--- src/rtl/uart_pkg.sv ---
// Shared UART definitions: transmitter state encoding, frame constants and
// the bit-period divisor helper used by both the transmitter and receiver.
package uart_pkg;

  typedef enum logic [1:0] {
    IDLE,
    START,
    DATA,
    STOP
  } tx_state_t;

  localparam int UART_DATA_BITS = 8;
  localparam int UART_STOP_BITS = 1;

  // Cycles per bit, truncated; the caller must guarantee the result is >= 2.
  function automatic int baud_div(input int clk_freq, input int baud);
    return clk_freq / baud;
  endfunction

endpackage

--- src/rtl/uart_tx_fifo_if.sv ---
// Byte write port of the buffered UART transmitter: valid/ready handshake
// from a producer (master) into the transmit FIFO (slave).
interface uart_tx_fifo_if;
  import uart_pkg::*;

  logic                      wr_valid;
  logic [UART_DATA_BITS-1:0] wr_data;
  logic                      wr_ready;

  modport master (output wr_valid, output wr_data, input wr_ready);
  modport slave  (input wr_valid, input wr_data, output wr_ready);

endinterface

--- src/rtl/uart_tx_fifo_sync_fifo.sv ---
// Single-clock FIFO with occupancy count; pushes while full and pops while
// empty are ignored, so the caller only has to gate on full/empty if it cares.
module sync_fifo #(
  parameter int WIDTH = 8,
  parameter int DEPTH = 16
) (
  input  logic                     clk,
  input  logic                     rst,
  input  logic                     push,
  input  logic [WIDTH-1:0]         push_data,
  input  logic                     pop,
  output logic [WIDTH-1:0]         pop_data,
  output logic                     full,
  output logic                     empty,
  output logic [$clog2(DEPTH):0]   count
);

  localparam int AW = $clog2(DEPTH);
  localparam int CW = AW + 1;

  logic [WIDTH-1:0] mem [DEPTH];
  logic [AW-1:0]    wr_ptr;
  logic [AW-1:0]    rd_ptr;
  logic             do_push;
  logic             do_pop;

  assign full     = (count == CW'(DEPTH));
  assign empty    = (count == '0);
  assign do_push  = push && !full;
  assign do_pop   = pop && !empty;
  assign pop_data = mem[rd_ptr];

  // Pointers are exactly AW bits wide, so wrap modulo DEPTH comes for free.
  always_ff @(posedge clk) begin
    if (!rst) begin
      wr_ptr <= '0;
      rd_ptr <= '0;
      count  <= '0;
    end else begin
      if (do_push) wr_ptr <= wr_ptr + 1'b1;
      if (do_pop)  rd_ptr <= rd_ptr + 1'b1;
      case ({do_push, do_pop})
        2'b10:   count <= count + 1'b1;
        2'b01:   count <= count - 1'b1;
        default: count <= count;
      endcase
    end
  end

  // NOTE: storage is intentionally not reset; pointers and count alone define
  // which entries are valid, and an unreset array can map onto RAM.
  always_ff @(posedge clk) begin
    if (do_push) mem[wr_ptr] <= push_data;
  end

endmodule

--- src/rtl/uart_tx_fifo.sv ---
// Buffered 8N1 UART transmitter: bytes enter a FIFO through a valid/ready
// port and are shifted out LSB first, back-to-back when more are queued.
module uart_tx_fifo
  import uart_pkg::*;
#(
  parameter int CLK_FREQ = 100_000_000,
  parameter int BAUD     = 9600,
  parameter int DEPTH    = 16
) (
  input  logic                   clk,
  input  logic                   rst,
  uart_tx_fifo_if.slave          wr,
  output logic                   uart_tx,
  output logic                   busy,
  output logic [$clog2(DEPTH):0] count,
  output logic                   overflow
);

  localparam int DIV  = baud_div(CLK_FREQ, BAUD);
  localparam int BW   = $clog2(DIV);
  localparam int BITW = $clog2(UART_DATA_BITS);
  localparam logic [BW-1:0]   BAUD_LAST = BW'(DIV - 1);
  localparam logic [BITW-1:0] LAST_DATA = BITW'(UART_DATA_BITS - 1);
  localparam logic [BITW-1:0] LAST_STOP = BITW'(UART_STOP_BITS - 1);

  tx_state_t                 st, st_next;
  logic [BW-1:0]             baud_cnt, baud_next;
  logic [BITW-1:0]           bit_cnt, bit_next;
  logic [UART_DATA_BITS-1:0] shreg, shreg_next;
  logic                      tx_next;
  logic                      bit_end;
  logic                      pop;
  logic                      push;
  logic                      full;
  logic                      empty;
  logic [UART_DATA_BITS-1:0] fifo_data;

  assign push        = wr.wr_valid && !full;
  assign wr.wr_ready = !full;
  assign busy        = (st != IDLE) || (count != '0);
  assign bit_end     = (baud_cnt == BAUD_LAST);

  sync_fifo #(
    .WIDTH (UART_DATA_BITS),
    .DEPTH (DEPTH)
  ) u_fifo (
    .clk       (clk),
    .rst       (rst),
    .push      (push),
    .push_data (wr.wr_data),
    .pop       (pop),
    .pop_data  (fifo_data),
    .full      (full),
    .empty     (empty),
    .count     (count)
  );

  // NOTE: every signal below gets a default before the case, so no path
  // leaves one unassigned and no latch is inferred.
  always_comb begin
    st_next    = st;
    baud_next  = '0;
    bit_next   = bit_cnt;
    shreg_next = shreg;
    tx_next    = uart_tx;
    pop        = 1'b0;
    if (st != IDLE && !bit_end) baud_next = baud_cnt + 1'b1;

    case (st)
      IDLE: begin
        if (!empty) begin
          pop        = 1'b1;
          shreg_next = fifo_data;
          tx_next    = 1'b0;
          bit_next   = '0;
          st_next    = START;
        end
      end
      START: begin
        if (bit_end) begin
          tx_next = shreg[0];
          st_next = DATA;
        end
      end
      DATA: begin
        if (bit_end) begin
          if (bit_cnt == LAST_DATA) begin
            tx_next  = 1'b1;
            bit_next = '0;
            st_next  = STOP;
          end else begin
            shreg_next = shreg >> 1;
            tx_next    = shreg[1];
            bit_next   = bit_cnt + 1'b1;
          end
        end
      end
      STOP: begin
        // Popping straight from STOP keeps queued frames gap-free.
        if (bit_end) begin
          if (bit_cnt != LAST_STOP) begin
            bit_next = bit_cnt + 1'b1;
          end else if (!empty) begin
            pop        = 1'b1;
            shreg_next = fifo_data;
            tx_next    = 1'b0;
            bit_next   = '0;
            st_next    = START;
          end else begin
            st_next = IDLE;
          end
        end
      end
      default: st_next = IDLE;
    endcase
  end

  // NOTE: sequential state uses non-blocking '<=' so every flop captures
  // pre-edge values regardless of statement order.
  always_ff @(posedge clk) begin
    if (!rst) begin
      st       <= IDLE;
      baud_cnt <= '0;
      bit_cnt  <= '0;
      shreg    <= '0;
      uart_tx  <= 1'b1;
      overflow <= 1'b0;
    end else begin
      st       <= st_next;
      baud_cnt <= baud_next;
      bit_cnt  <= bit_next;
      shreg    <= shreg_next;
      uart_tx  <= tx_next;
      if (wr.wr_valid && full) overflow <= 1'b1;
    end
  end

endmodule
--- src/flat_wrapper.sv ---
// flat-port wrapper written by rule: the top's interface ports become plain ports
module uart_tx_fifo_flat import uart_pkg::*;
#(
  parameter int CLK_FREQ = 100_000_000,
  parameter int BAUD     = 9600,
  parameter int DEPTH    = 16
)
  (clk, rst, uart_tx, busy, count, overflow, wr_wr_valid, wr_wr_data, wr_wr_ready);
  uart_tx_fifo_if wr_i ();
  input  logic clk;
  input  logic rst;
  output logic uart_tx;
  output logic busy;
  output logic [$clog2(DEPTH):0] count;
  output logic overflow;
  input wire logic [$bits(wr_i.wr_valid)-1:0] wr_wr_valid;
  input wire logic [$bits(wr_i.wr_data)-1:0] wr_wr_data;
  output wire logic [$bits(wr_i.wr_ready)-1:0] wr_wr_ready;
  assign wr_i.wr_valid = wr_wr_valid;
  assign wr_i.wr_data = wr_wr_data;
  assign wr_wr_ready = wr_i.wr_ready;
  uart_tx_fifo #(.CLK_FREQ(CLK_FREQ), .BAUD(BAUD), .DEPTH(DEPTH)) u_core (.clk(clk), .rst(rst), .wr(wr_i), .uart_tx(uart_tx), .busy(busy), .count(count), .overflow(overflow));
endmodule
--- config.mk ---
export PLATFORM = asap7
export DESIGN_NAME = uart_tx_fifo_flat
export DESIGN_NICKNAME = d
export VERILOG_FILES = /design/src/rtl/uart_pkg.sv /design/src/rtl/uart_tx_fifo_if.sv /design/src/rtl/uart_tx_fifo_sync_fifo.sv /design/src/rtl/uart_tx_fifo.sv /design/src/flat_wrapper.sv
export SDC_FILE = /design/constraint.sdc
export NUM_CORES = 1
export LEC_CHECK = 0
export ABC_AREA = 1
export BUFFER_PORTS_ARGS = -buffer_cell BUFx2_ASAP7_75t_R
export CORE_UTILIZATION = 50
export CORNER = BC
export DETAILED_ROUTE_END_ITERATION = 16
export PLACE_DENSITY = 0.67
export SYNTH_ARGS = -nofsm -noshare
export SYNTH_HDL_FRONTEND = slang
export SYNTH_SLANG_ARGS = --single-unit
--- constraint.sdc ---
# times in ps, capacitances in fF
create_clock -name clk -period 359 [get_ports clk]
set_input_delay 35.9 -clock clk [delete_from_list [all_inputs] [get_ports clk]]
set_output_delay 35.9 -clock clk [all_outputs]
set_load 1 [all_outputs]
# == Word level (Yosys, flattened, before mapping) ==
# Memories as Yosys holds them, arrays and structs flattened. A register that Yosys moved wholly into a read port is not among the register bits.
# Cells that the tools add are included.
# totals
ramBits,128
out_inout_bits,9
mem_count,1
elab_cells,88
input_bits,11
ff_bits,42
# memory_table
memory,words,width,rd,rd_ports_with_merged_regs,write_ports,line,rtl
u_core.u_fifo.mem,16,8,1,1,1,uart_tx_fifo_sync_fifo.sv:21,logic [WIDTH-1:0] mem [DEPTH];
# classes
mux,36
n_reduce_logical,21
add_sub_neg,6
eq_ne,15
# op_table
op,count
two-way mux 8 bit,5
one-hot mux 8 bit (3 select lines),1
two-way mux 3 bit,5
adder 14 x 1 -> 14 bit (second input constant),1
equality test 14 bit (second input constant),1
two-way mux 1 bit,12
two-way mux 2 bit,6
one-hot mux 5 bit (2 select lines),1
one-hot mux 3 bit (3 select lines),1
adder 4 x 1 -> 4 bit (second input constant),2
two-way mux 4 bit,2
inequality test 2 x 1 -> 1 bit (second input constant),4
one-hot mux 2 bit (4 select lines),1
equality test 2 bit (second input constant),3
inequality test 2 bit (second input constant),3
AND reduction 6 bit,1
nonzero test 3 bit,2
adder 5 x 1 -> 5 bit (second input constant),1
equality test 5 bit (second input constant),1
logical AND 1 bit,5
zero test 5 bit,1
AND reduction 5 bit,1
nonzero test 5 bit,1
subtractor 5 x 1 -> 5 bit (second input constant),1
other kinds (12),16

# == Longest topological paths before layout ==
# Gate-level depths: netlist of the first run.
# depth
ltp_word,8
depth_mapped,15
mapped_depth_nobuf,15

# == By module ==
# From an unflattened synthesis of the first run, not the netlist that was laid out.
# unflattened
cells_unflattened,1244
hier_area_um2,145.873
# by_module_without_submodules
module,seq_area_each_um2,n_inst,cells_per_inst,area_per_inst_um2
sync_fifo,42.282,1,1020,118.696
uart_tx_fifo,8.456,1,224,27.177

# == Worst setup path before layout of the first run ==
# OpenSTA, ideal clock, no wires.
# synth_timing
kind,register to register
from,register u_core.st[1]
to,register u_core.u_fifo.count[3]
setup_ps,15.4
required_ps,343.6
path_buffers,0
setup_slack_ps,62.9
period_less_slack_ps,296.1
stages_incl_launch_ff,16
t_arrival_ps,280.7
path_cell_list,DFFHQNx1 INVx1 NAND2x1 AOI21x1 NAND2x1 INVx1 AOI21x1 NOR2x1 FAx1 INVx1 FAx1 INVx1 OAI21x1 NAND2x1 AND2x2 NOR2x1
# synth_via
elab_chain_cells,5
elab_cells_between_ends,8
cone_classes,eq/ne (3); mux (2); reduce/logical (3)
# synth_lines
element,line,rtl
from (decl),uart_tx_fifo.sv:26,"tx_state_t st, st_next;"
from (signal assigned),uart_tx_fifo.sv:129,st <= st_next;
equality test 2 bit or zero test 2 bit (tied branches),uart_tx_fifo.sv:69,case (st)
one-hot mux 1 bit (2 select lines) *,uart_tx_fifo.sv:69,
logical AND 1 bit *,uart_tx_fifo_sync_fifo.sv:30,assign do_pop = pop && !empty;
equality test 2 x 1 -> 1 bit or equality test 2 bit (tied branches),uart_tx_fifo_sync_fifo.sv:42,"case ({do_push, do_pop})"
one-hot mux 5 bit (2 select lines) or nonzero test 2 bit (tied branches),--,
to (signal assigned),uart_tx_fifo_sync_fifo.sv:43,2'b10: count <= count + 1'b1;
to (signal assigned),uart_tx_fifo_sync_fifo.sv:44,2'b01: count <= count - 1'b1;
to (signal assigned),uart_tx_fifo_sync_fifo.sv:45,default: count <= count;
to (decl),uart_tx_fifo_sync_fifo.sv:15,output logic [$clog2(DEPTH):0] count
# Mark *: on every way between the ends. The rest lies on a longest branch, timed or not.
# A chain may end at the register's enable or synchronous reset.

# == Final worst setup path of the first run ==
# Ends and elaborated chain as after synthesis.

==> results of run 1 <==
[timing repair]
| item | CTS | global route |
|---|---|---|
| endpoints found under the hold margin | 1 | 3 |
| gates resized for setup | 0 | 0 |
| setup buffers | 0 | 0 |
| hold buffers | 1 | 1 |
[cell families (layout without fill, tap and decap cells)]
| group | count (synthesis) | count (layout) |
|---|---|---|
| buffers and inverters | 118 | 125 |
| adder cells (fa/ha/maj) | 2 | 2 |
| flip-flops | 174 | 174 |
| XOR/XNOR | 4 | 4 |
| AND/OR/NAND/NOR | 343 | 343 |
| AO/OA/AOI/OAI | 330 | 330 |
[flip-flops by register name, summed over array words and instances, names as in the netlist, 2 cells and up, named ones only]
name,flops
u_core.baud_cnt,14
u_core.st,2
u_core.shreg,8
u_core.bit_cnt,3
u_core.u_fifo.wr_ptr,4
u_core.u_fifo.rd_ptr,4
u_core.u_fifo.count,5
u_core.u_fifo.mem,128
[per-layer routing]
layer  share of wire, %  vias up  GRT usage (%)
M2                   44     4401           22.3
M7                    0        -              0
M3                   48      307           17.4
M4                  6.5       26           1.63
M1                    -     3196              -
M5                  1.2        0           1.55
M6                    0        0              0
[stage by stage]
step	total power, uW	setup WS (ps)	util, %	instance area, um2	hold slack, ps
final	3100	47.6	54.2	134	2.68
after global routing	3200	32.2	54.2	134	1.72
after CTS	3110	47.4	54.2	134	0.215
after detailed placement	2420	44.6	51.3	127	43.7
after global placement	2410	49.4	51.3	127	43.8
after floorplan	2270	62.9	-	126	41.5
[Yosys cell counts, drive strengths merged]
library cell  number
NAND3             13
AOI21             38
NOR3               4
XNOR2              1
AND3              35
NAND2            179
AOI221             1
INV               63
AND2              28
FA                 2
OA21             133
OR5                1
NOR2              71
OAI21             39
XOR2               3
AOI211             3
OR2                8
OR3                3
OA211              1
BUF               55
DFFHQN           174
AO22               1
AO21             105
OAI22              9
OR4                1
[area by class of cell]
cell class              count  share of cell area, %
multi-input cells         679                   50.5
flip-flops and latches    174                   37.8
clock buffers              20                   3.21
well taps                 116                   2.52
inverters                  63                   2.12
clock inverters            12                   2.04
repair buffers             30                   1.77
[cell usage in the layout (no fill, tap or decap), types with 22 or more instances in the layout]
| cell type | instances |
|---|---|
| AO21x1_ASAP7_75t_R | 104 |
| BUFx2_ASAP7_75t_R | 22 |
| AOI21x1_ASAP7_75t_R | 38 |
| NAND2x1_ASAP7_75t_R | 164 |
| INVx1_ASAP7_75t_R | 60 |
| AND2x2_ASAP7_75t_R | 28 |
| OAI21x1_ASAP7_75t_R | 39 |
| AND3x1_ASAP7_75t_R | 31 |
| OA21x2_ASAP7_75t_R | 133 |
| DFFHQNx1_ASAP7_75t_R | 173 |
| NOR2x1_ASAP7_75t_R | 69 |
[final timing paths]
path	start	end	slack, ps
hold / removal	wr_wr_data[5]	u_core.u_fifo.mem[9][5]	3
setup / recovery	u_core.st[1]	u_core.u_fifo.count[3]	48
hold reg to reg	u_core.u_fifo.mem[9][6]	u_core.u_fifo.mem[9][6]	44
setup reg to reg	u_core.st[1]	u_core.u_fifo.count[3]	48
[critical path, delay by kind of cell, from the launching register on]
family	cells	cell delay [ps]
flops	1	52
buf+inv	4	63
compound gates	3	44
fa+ha+maj	2	49
simple gates	6	93
[power by group through the flow]
stage                     Combinational [uW]  Clock, uW  Sequential [uW]
after floorplan                         1170          0             1110
after global placement                  1300          0             1120
after detailed placement                1300          0             1120
after CTS                               1300        721             1090
after global routing                    1360        741             1100
final                                   1300        716             1090
==> summary.txt, run 1 <==
Power
  • Power Dens Cells: 23100 nW/um2
  • Switching power of the nets: 1190 uW
  • Pleak: between 0.08 and 0.09 uW
  • Switching Fraction: a little under two fifths
  • Part of the total power dissipated in combinational logic: about two fifths
  • Worst vdd ir: 0.0112 V
  • Sequential fraction of design power: 35.1%
  • Portion of total power attributed to the clock network: 23.1%
  • Cell internal power dissipation: 1910 uW

Routing
  • Total Wirelength: 2280 um
  • Vias: 7930
  • Length of routed M4 wiring: 148 um
  • Average detailed-routed wire length per instance: 2.09 um
  • WL M2: 1010 um
  • Vias per std cell: 7.25
  • First drt pass iteration count: 4
  • Post-route antenna net violation count: 0
  • M3 wire length: 1100 um
  • Iter 0 DRT Violations: 149
  • DRC violations left: 0

Die
  • Die area: roughly 320 um2
  • Row Count: between 50 and 60
  • CORE AREA: 248 um2
  • Die height: approximately 18 um
  • Die X: about 18 um
  • Total I/O pin count: 20
  • Initial cell density of the core: about 51%

Timing
  • Final cycle utilization of the critical path: 86.7%
  • Unrepaired setup endpoints after global routing: no
  • Slew at the pin with the worst max-slew slack: between 150 and 200 ps
  • Fin. Hold Viols: 0
  • Max Fclk: 3210 MHz
  • Final number of setup-violating endpoints: 0
  • Sum of negative setup slack: 0 ps
  • Setup skew after layout: between 8 and 9 ps
  • Worst slew margin relative to its limit: 47.8%
  • Shortest period the worst path allows: between 300 and 400 ps
  • Max Slew Vio Count: 0

Synth
  • Warnings from Yosys: 1
  • Sequential element share of the synthesized area: 40.2%
  • Post-synthesis adder-cell area fraction: 0.324%
  • Post-synth net total: 984
  • Synth cell types: 35
  • Total standard cell area after synthesis: 126 um2
  • Cell count after synthesis: 971
  • Flip-flop and latch count after synthesis: approximately 170
  • Simple-gate share of the synthesized area: 26.0%
  • Post-synthesis xor/xnor area fraction: 0.508%
  • Yosys top cell area share: approximately two fifths
  • Top post-synthesis cells by area: DFFHQNx1_ASAP7_75t_R 40%, NAND2x1_ASAP7_75t_R 11%, OA21x2_ASAP7_75t_R 11%
  • Syn_area_per_cell: roughly 0.13 um2
  • Cell taking the most area after synthesis: DFFHQNx1_ASAP7_75t_R
  • Share of the synthesized area in compound gates (AO/OA/AOI/OAI): 27.0%
  • Largest family of logic cells by synthesized area: compound AO/OA/AOI/OAI gates

CTS
  • Number of clock buffers inserted by TritonCTS: 17
  • Clock tree from TritonCTS: done
  • Maximum clock path buffer count: 2
  • H-tree levels: 4
  • Root buffer cell: BUFx4_ASAP7_75t_R
  • Clock Sink Count: ~170
  • Source-to-sink clock delay at the later pin of the worst-skew pair: 67 ps
  • CTS clk-pin slew, worst paths: ~17 ps

Global routing
  • Via count of the first global-routing pass: roughly 7000
  • Overflow left after global routing: 0
  • Largest net degree at the start of global routing: 66
  • Wire length of the first global-routing pass: 3630 um
  • GRT Total Usage: 8.81%

Worst setup path
  • Most frequent cell on the critical path: INVx1_ASAP7_75t_R
  • Element type at the critical path end: flop
  • Class of the most critical setup path: flop to flop
  • Signal arrival time at the worst endpoint: 366 ps
  • Cell type of the slowest stage on the worst timing path: DFFHQNx1_ASAP7_75t_R
  • Critical path data required time: between 400 and 500 ps
  • Largest driver fanout on the critical path: 6
  • Worst Reg2Reg Path Length in Cells: 15
  • Critical Path Max Stage Delay: between 50 and 60 ps
  • Critical Path Source Type: flop
  • Cell chain of the critical path: INVx1 > NAND2x1 > AOI21x1 > NAND2x1 > INVx1 > AOI21x1 > NOR2x1 > FAx1 > INVx1 > FAx1 > INVx1 > OAI21x1 > NAND2x1 > AND2x2 > NOR2x1

Final layout
  • Final Net Count: 978
  • Area of the multi-input gates: 67.8 um2
  • FF+latch area: 50.8 um2
  • Cell Count, Final, Fillers Out: 1094
  • Share of final-layout standard cells stronger than drive strength 1: 26.8%
  • Layout fillers: 1259
  • Number of diodes added for antenna fixing: 0
  • Area overhead of the layout relative to synthesis: 6.41%

Placement
  • Placed cells: roughly 1100
  • Number of port buffers: 19
  • HPWL after DPL: 1470 um
  • Gp weighted congestion: between 0.5 and 0.6

Status
  • Status: completed

Hold path
  • Cells on Worst Hold Path: 2
  • Kind of path behind the tightest hold check: primary input to flop

Run
  • Number of max-cap violations: 0
Power figures use the tool's default switching activity.
==> run 2: changes to the inputs <==
--- a/config.mk
+++ b/config.mk
@@ -10,6 +10,7 @@
 export CORE_UTILIZATION = 50
 export CORNER = BC
 export DETAILED_ROUTE_END_ITERATION = 16
+export HOLD_SLACK_MARGIN = 6.0
 export PLACE_DENSITY = 0.67
 export SYNTH_ARGS = -nofsm -noshare
 export SYNTH_HDL_FRONTEND = slang
==> summary.txt, run 2 (synthesized netlist as in run 1, its figures left out) <==
CTS
  • Clock tree from TritonCTS: done
  • Number of post-CTS setup repair buffers: 0
  • Gates resized, CTS repair: 0
  • Maximum clock path buffer count: 2
  • Clock Sink Count: between 150 and 200
  • H-tree levels: 4
  • CTS clk-pin slew, worst paths: 14 ps
  • Root buffer cell: BUFx4_ASAP7_75t_R
  • Number of clock buffers inserted by TritonCTS: 17
  • Source-to-sink clock delay at the later pin of the worst-skew pair: 67 ps

Die
  • Total I/O pin count: 20
  • Die area: 320 um2
  • Die X: approximately 18 um
  • Die height: 17.9 um
  • CORE AREA: around 250 um2
  • Initial cell density of the core: approximately half
  • Row Count: a little under 60

Timing
  • Final hold slack: roughly 8 ps
  • Worst slew margin relative to its limit: between 40% and 50%
  • Final cycle utilization of the critical path: between 80% and 90%
  • Setup skew after layout: 8.86 ps
  • Max Slew Vio Count: 0
  • Final number of setup-violating endpoints: 0
  • Fin. Hold Viols: 0
  • Max Fclk: 3220 MHz
  • Least setup slack across all paths after layout: 48.0 ps
  • Slew at the pin with the worst max-slew slack: roughly 170 ps
  • Shortest period the worst path allows: 311 ps
  • Unrepaired setup endpoints after global routing: no
  • Sum of negative setup slack: 0 ps

Worst setup path
  • Class of the most critical setup path: flop to flop
  • Critical path data required time: 413 ps
  • Largest driver fanout on the critical path: 6
  • Critical Path Source Type: flop
  • Signal arrival time at the worst endpoint: about 370 ps
  • Worst Reg2Reg Path Length in Cells: 15
  • Element type at the critical path end: flop

Placement
  • DP Worst Slack: 44.6 ps
  • Gp weighted congestion: approximately 0.55
  • Placed cells: 1060
  • HPWL after DPL: 1470 um
  • Number of port buffers: 19

Final layout
  • Flip-flop count of the largest register after layout: 128
  • Layout fillers: 1256
  • Final Net Count: 986
  • Area overhead of the layout relative to synthesis: 6.88%
  • Cell Count, Final, Fillers Out: approximately 1100
  • Number of diodes added for antenna fixing: 0
  • Register name with the most flops: u_core.u_fifo.mem
  • Area of the multi-input gates: 67.8 um2
  • Commonest non-fill, non-tap cells in the layout: 173 x DFFHQNx1_ASAP7_75t_R, 164 x NAND2x1_ASAP7_75t_R, 133 x OA21x2_ASAP7_75t_R, 104 x AO21x1_ASAP7_75t_R, 69 x NOR2x1_ASAP7_75t_R
  • Registers with the most flip-flops: u_core.u_fifo.mem: 128 flops, u_core.baud_cnt: 14 flops, u_core.shreg: 8 flops
  • Most common cell after layout, fill and taps aside: DFFHQNx1_ASAP7_75t_R
  • Share of final-layout standard cells stronger than drive strength 1: 27.4%
  • FF+latch area: 50.8 um2

Hold path
  • Cells on Worst Hold Path: 2
  • Kind of path behind the tightest hold check: primary input to flop

Global routing
  • Via count of the first global-routing pass: 7037
  • GRT Total Usage: 8.82%
  • Overflow left after global routing: 0
  • Largest net degree at the start of global routing: 66
  • Wire length of the first global-routing pass: 3630 um

Run
  • Number of max-cap violations: 0

Power
  • Sequential fraction of design power: 35.1%
  • Worst vdd ir: 0.0112 V
  • Switching power of the nets: 1190 uW
  • Cell internal power dissipation: 1910 uW
  • Power after layout: 3110 uW
  • Switching Fraction: between 30% and 40%
  • Part of the total power dissipated in combinational logic: 41.9%
  • Power Dens Cells: 23000 nW/um2
  • Pleak: 0.0869 uW
  • Portion of total power attributed to the clock network: 23.0%

Routing
  • First drt pass iteration count: 3
  • Total Wirelength: roughly 2300 um
  • Post-route antenna net violation count: 0
  • Average detailed-routed wire length per instance: 2.07 um
  • Iter 0 DRT Violations: 145
  • Vias: 7921
  • DRC violations left: 0
  • Vias per std cell: a little over 7

Status
  • Status: completed
## run 2: area by class of cell
cell class,instances,area share (%)
clock buffer,20,3.20
tap,116,2.51
sequential,174,37.6
timing repair buffer,38,2.20
multi-input combinational,679,50.3
clock inverter,12,2.03
inverter,63,2.11
## run 2: what timing repair did
action                                  4_1_cts  5_1_grt
endpoints found under the hold margin        17       33
hold buffers                                  4        6
endpoints found under the setup margin        0        0
## run 2: path summary, 6_finish.rpt
check                                        startpoint                 endpoint  slack, ps
worst min-delay path                      wr_wr_data[1]  u_core.u_fifo.mem[1][1]          8
worst max register to register             u_core.st[1]   u_core.u_fifo.count[3]         48
worst min register to register  u_core.u_fifo.mem[9][6]  u_core.u_fifo.mem[9][6]         44
worst max-delay path                       u_core.st[1]   u_core.u_fifo.count[3]         48
## run 2: worst max-delay path, cell delays in order (launching register included)
cell and delay, ps:
DFFHQNx1_ASAP7_75t_R 52, INVx1_ASAP7_75t_R 22, NAND2x1_ASAP7_75t_R 19, AOI21x1_ASAP7_75t_R 13
NAND2x1_ASAP7_75t_R 15, INVx1_ASAP7_75t_R 9, AOI21x1_ASAP7_75t_R 23, NOR2x1_ASAP7_75t_R 24
FAx1_ASAP7_75t_R 21, INVx1_ASAP7_75t_R 19, FAx1_ASAP7_75t_R 27, INVx1_ASAP7_75t_R 13
OAI21x1_ASAP7_75t_R 8, NAND2x1_ASAP7_75t_R 10, AND2x2_ASAP7_75t_R 17, NOR2x1_ASAP7_75t_R 7
## run 2: per-layer routing
metal	track usage [%]	vias to the layer above	wire length, um
M1	-	3212	-
M2	22.3	4408	1010
M3	17.4	274	1100
M4	1.64	27	140
M5	1.52	0	26
M6	0	0	0
M7	0	-	0
## run 2: per-stage QoR
stage	util [%]	cell area, um2
final	54.4	135
after global routing	54.4	135
after CTS	54.2	134
after detailed placement	51.3	127
after global placement	51.3	127
after floorplan	-	126
## run 2: power groups by stage
stage	clock network, uW	registers [uW]	logic [uW]
finish	715	1090	1300
global placement	0	1120	1300
global route	741	1100	1360
detailed placement	0	1120	1300
floorplan	0	1110	1170
CTS	721	1090	1300
==> run 3: changes to the inputs <==
--- a/config.mk
+++ b/config.mk
@@ -11,7 +11,7 @@
 export CORNER = BC
 export DETAILED_ROUTE_END_ITERATION = 16
 export HOLD_SLACK_MARGIN = 6.0
-export PLACE_DENSITY = 0.67
+export PLACE_DENSITY = 0.72
 export SYNTH_ARGS = -nofsm -noshare
 export SYNTH_HDL_FRONTEND = slang
 export SYNTH_SLANG_ARGS = --single-unit
==> summary.txt, run 3 (synthesized netlist as in run 1, its figures left out) <==
Routing
  • Average detailed-routed wire length per instance: 2.04 um
  • Iter 0 DRT Violations: 104
  • Total Wirelength: 2250 um
  • Post-route antenna net violation count: 0
  • Length of routed M4 wiring: 159 um
  • DRC violations left: 0
  • WL M2: 993 um
  • M3 wire length: 1080 um
  • Vias: 7948
  • Vias per std cell: 7.21
  • First drt pass iteration count: 3

Final layout
  • Fraction of the core area covered by cells at the end of the flow: between 50% and 60%
  • Share of final-layout standard cells stronger than drive strength 1: 27.4%
  • Flip-flop count of the largest register after layout: 128
  • Most common cell after layout, fill and taps aside: DFFHQNx1_ASAP7_75t_R
  • Final Net Count: 986
  • Number of diodes added for antenna fixing: 0
  • Register name with the most flops: u_core.u_fifo.mem
  • Commonest non-fill, non-tap cells in the layout: 173 x DFFHQNx1_ASAP7_75t_R, 164 x NAND2x1_ASAP7_75t_R, 133 x OA21x2_ASAP7_75t_R, 104 x AO21x1_ASAP7_75t_R, 69 x NOR2x1_ASAP7_75t_R
  • Area overhead of the layout relative to synthesis: 6.51%
  • Registers with the most flip-flops: u_core.u_fifo.mem: 128 flops, u_core.baud_cnt: 14 flops, u_core.shreg: 8 flops
  • Layout fillers: 1241

Die
  • Die height: 17.9 um
  • Die area: about 320 um2
  • CORE AREA: approximately 250 um2
  • Die X: 17.9 um
  • Total I/O pin count: 20
  • Row Count: 58
  • Initial cell density of the core: around half

Worst setup path
  • Signal arrival time at the worst endpoint: 368 ps
  • Critical path data required time: 412 ps
  • Class of the most critical setup path: flop to flop
  • Element type at the critical path end: flop
  • Critical Path Source Type: flop
  • Largest driver fanout on the critical path: 6

Timing
  • Setup skew after layout: about 6.5 ps
  • Final number of setup-violating endpoints: 0
  • Max Slew Vio Count: 0
  • Sum of negative setup slack: 0 ps
  • Unrepaired setup endpoints after global routing: no
  • Slew at the pin with the worst max-slew slack: 235 ps
  • Fin. Hold Viols: 0
  • Final hold slack: 7.16 ps
  • Worst slew margin relative to its limit: approximately a quarter
  • Max Fclk: 3170 MHz
  • Least setup slack across all paths after layout: between 40 and 50 ps
  • Shortest period the worst path allows: 315 ps
  • Final cycle utilization of the critical path: 87.8%

Power
  • Power Dens Cells: 22800 nW/um2
  • Pleak: 0.0865 uW
  • Worst vdd ir: 0.0103 V

CTS
  • Source-to-sink clock delay at the later pin of the worst-skew pair: about 65 ps
  • Clock Sink Count: 174
  • H-tree levels: 4
  • Maximum clock path buffer count: 2
  • Root buffer cell: BUFx4_ASAP7_75t_R
  • Clock tree from TritonCTS: done
  • CTS clk-pin slew, worst paths: ~14 ps
  • Number of clock buffers inserted by TritonCTS: 17
  • Gates resized, CTS repair: 0

Placement
  • DP Worst Slack: roughly 43 ps
  • HPWL after DPL: 1410 um
  • Number of port buffers: 19
  • Gp weighted congestion: 0.530

Run
  • Number of max-cap violations: 0

Global routing
  • Via count of the first global-routing pass: 7032
  • Overflow left after global routing: 0
  • Wire length of the first global-routing pass: 3600 um
  • GRT Total Usage: 8.73%
  • Largest net degree at the start of global routing: 66

Status
  • Status: completed

Hold path
  • Kind of path behind the tightest hold check: primary input to flop
[run 3: metrics by stage]
| stage | power [uW] | area [um2] | instances |
|---|---|---|---|
| finish | 3070 | 134 | 1102 |
| detailed placement | 2400 | 127 | 1060 |
| global route | 3160 | 134 | 1102 |
| global placement | 2400 | 127 | 1060 |
| floorplan | 2270 | 126 | 971 |
| CTS | 3070 | 134 | 1098 |
[run 3: repair_timing]
item | CTS | global route
endpoints found under the hold margin | 20 | 13
hold buffers | 6 | 4
setup buffers | 0 | 0
[run 3: routing by layer]
| layer | track usage, % | part of all wire [%] |
|---|---|---|
| M7 | 0 | 0 |
| M3 | 16.7 | 48 |
| M5 | 1.46 | 0.98 |
| M6 | 0 | 0 |
| M4 | 1.86 | 7.1 |
| M2 | 22.6 | 44 |
[run 3: worst paths after layout]
path / from / endpoint / slack [ps] / depth (start not counted)
worst max register to register: u_core.st[1] / u_core.u_fifo.count[3] / 44 / 15
worst max-delay path: u_core.st[1] / u_core.u_fifo.count[3] / 44 / 15
worst min-delay path: wr_wr_data[3] / u_core.u_fifo.mem[5][3] / 7 / 2
worst min register to register: u_core.u_fifo.mem[13][2] / u_core.u_fifo.mem[13][2] / 44 / 2
[run 3: cell type report]
type	count	area, um2	area share [%]
Clock inverter	13	2.67	1.99
Timing Repair Buffer	38	2.96	2.20
Clock buffer	19	3.92	2.92
Multi-Input combinational cell	679	67.8	50.5
Sequential cell	174	50.8	37.8
Tap cell	116	3.38	2.52
Inverter	63	2.84	2.12
[run 3: where the power goes]
group | internal, uW | switching [uW] | total [uW]
Sequential | 981 | 108 | 1090
Combinational | 559 | 733 | 1290
Clock | 344 | 343 | 687
Total | 1880 | 1180 | 3070
[run 3: critical path, cell delays in order (launching register included)]
cell and delay, ps:
DFFHQNx1_ASAP7_75t_R 52, INVx1_ASAP7_75t_R 22, NAND2x1_ASAP7_75t_R 19, AOI21x1_ASAP7_75t_R 13, NAND2x1_ASAP7_75t_R 16, INVx1_ASAP7_75t_R 9
AOI21x1_ASAP7_75t_R 23, NOR2x1_ASAP7_75t_R 25, FAx1_ASAP7_75t_R 21, INVx1_ASAP7_75t_R 19, FAx1_ASAP7_75t_R 27, INVx1_ASAP7_75t_R 13
OAI21x1_ASAP7_75t_R 8, NAND2x1_ASAP7_75t_R 10, AND2x2_ASAP7_75t_R 17, NOR2x1_ASAP7_75t_R 7
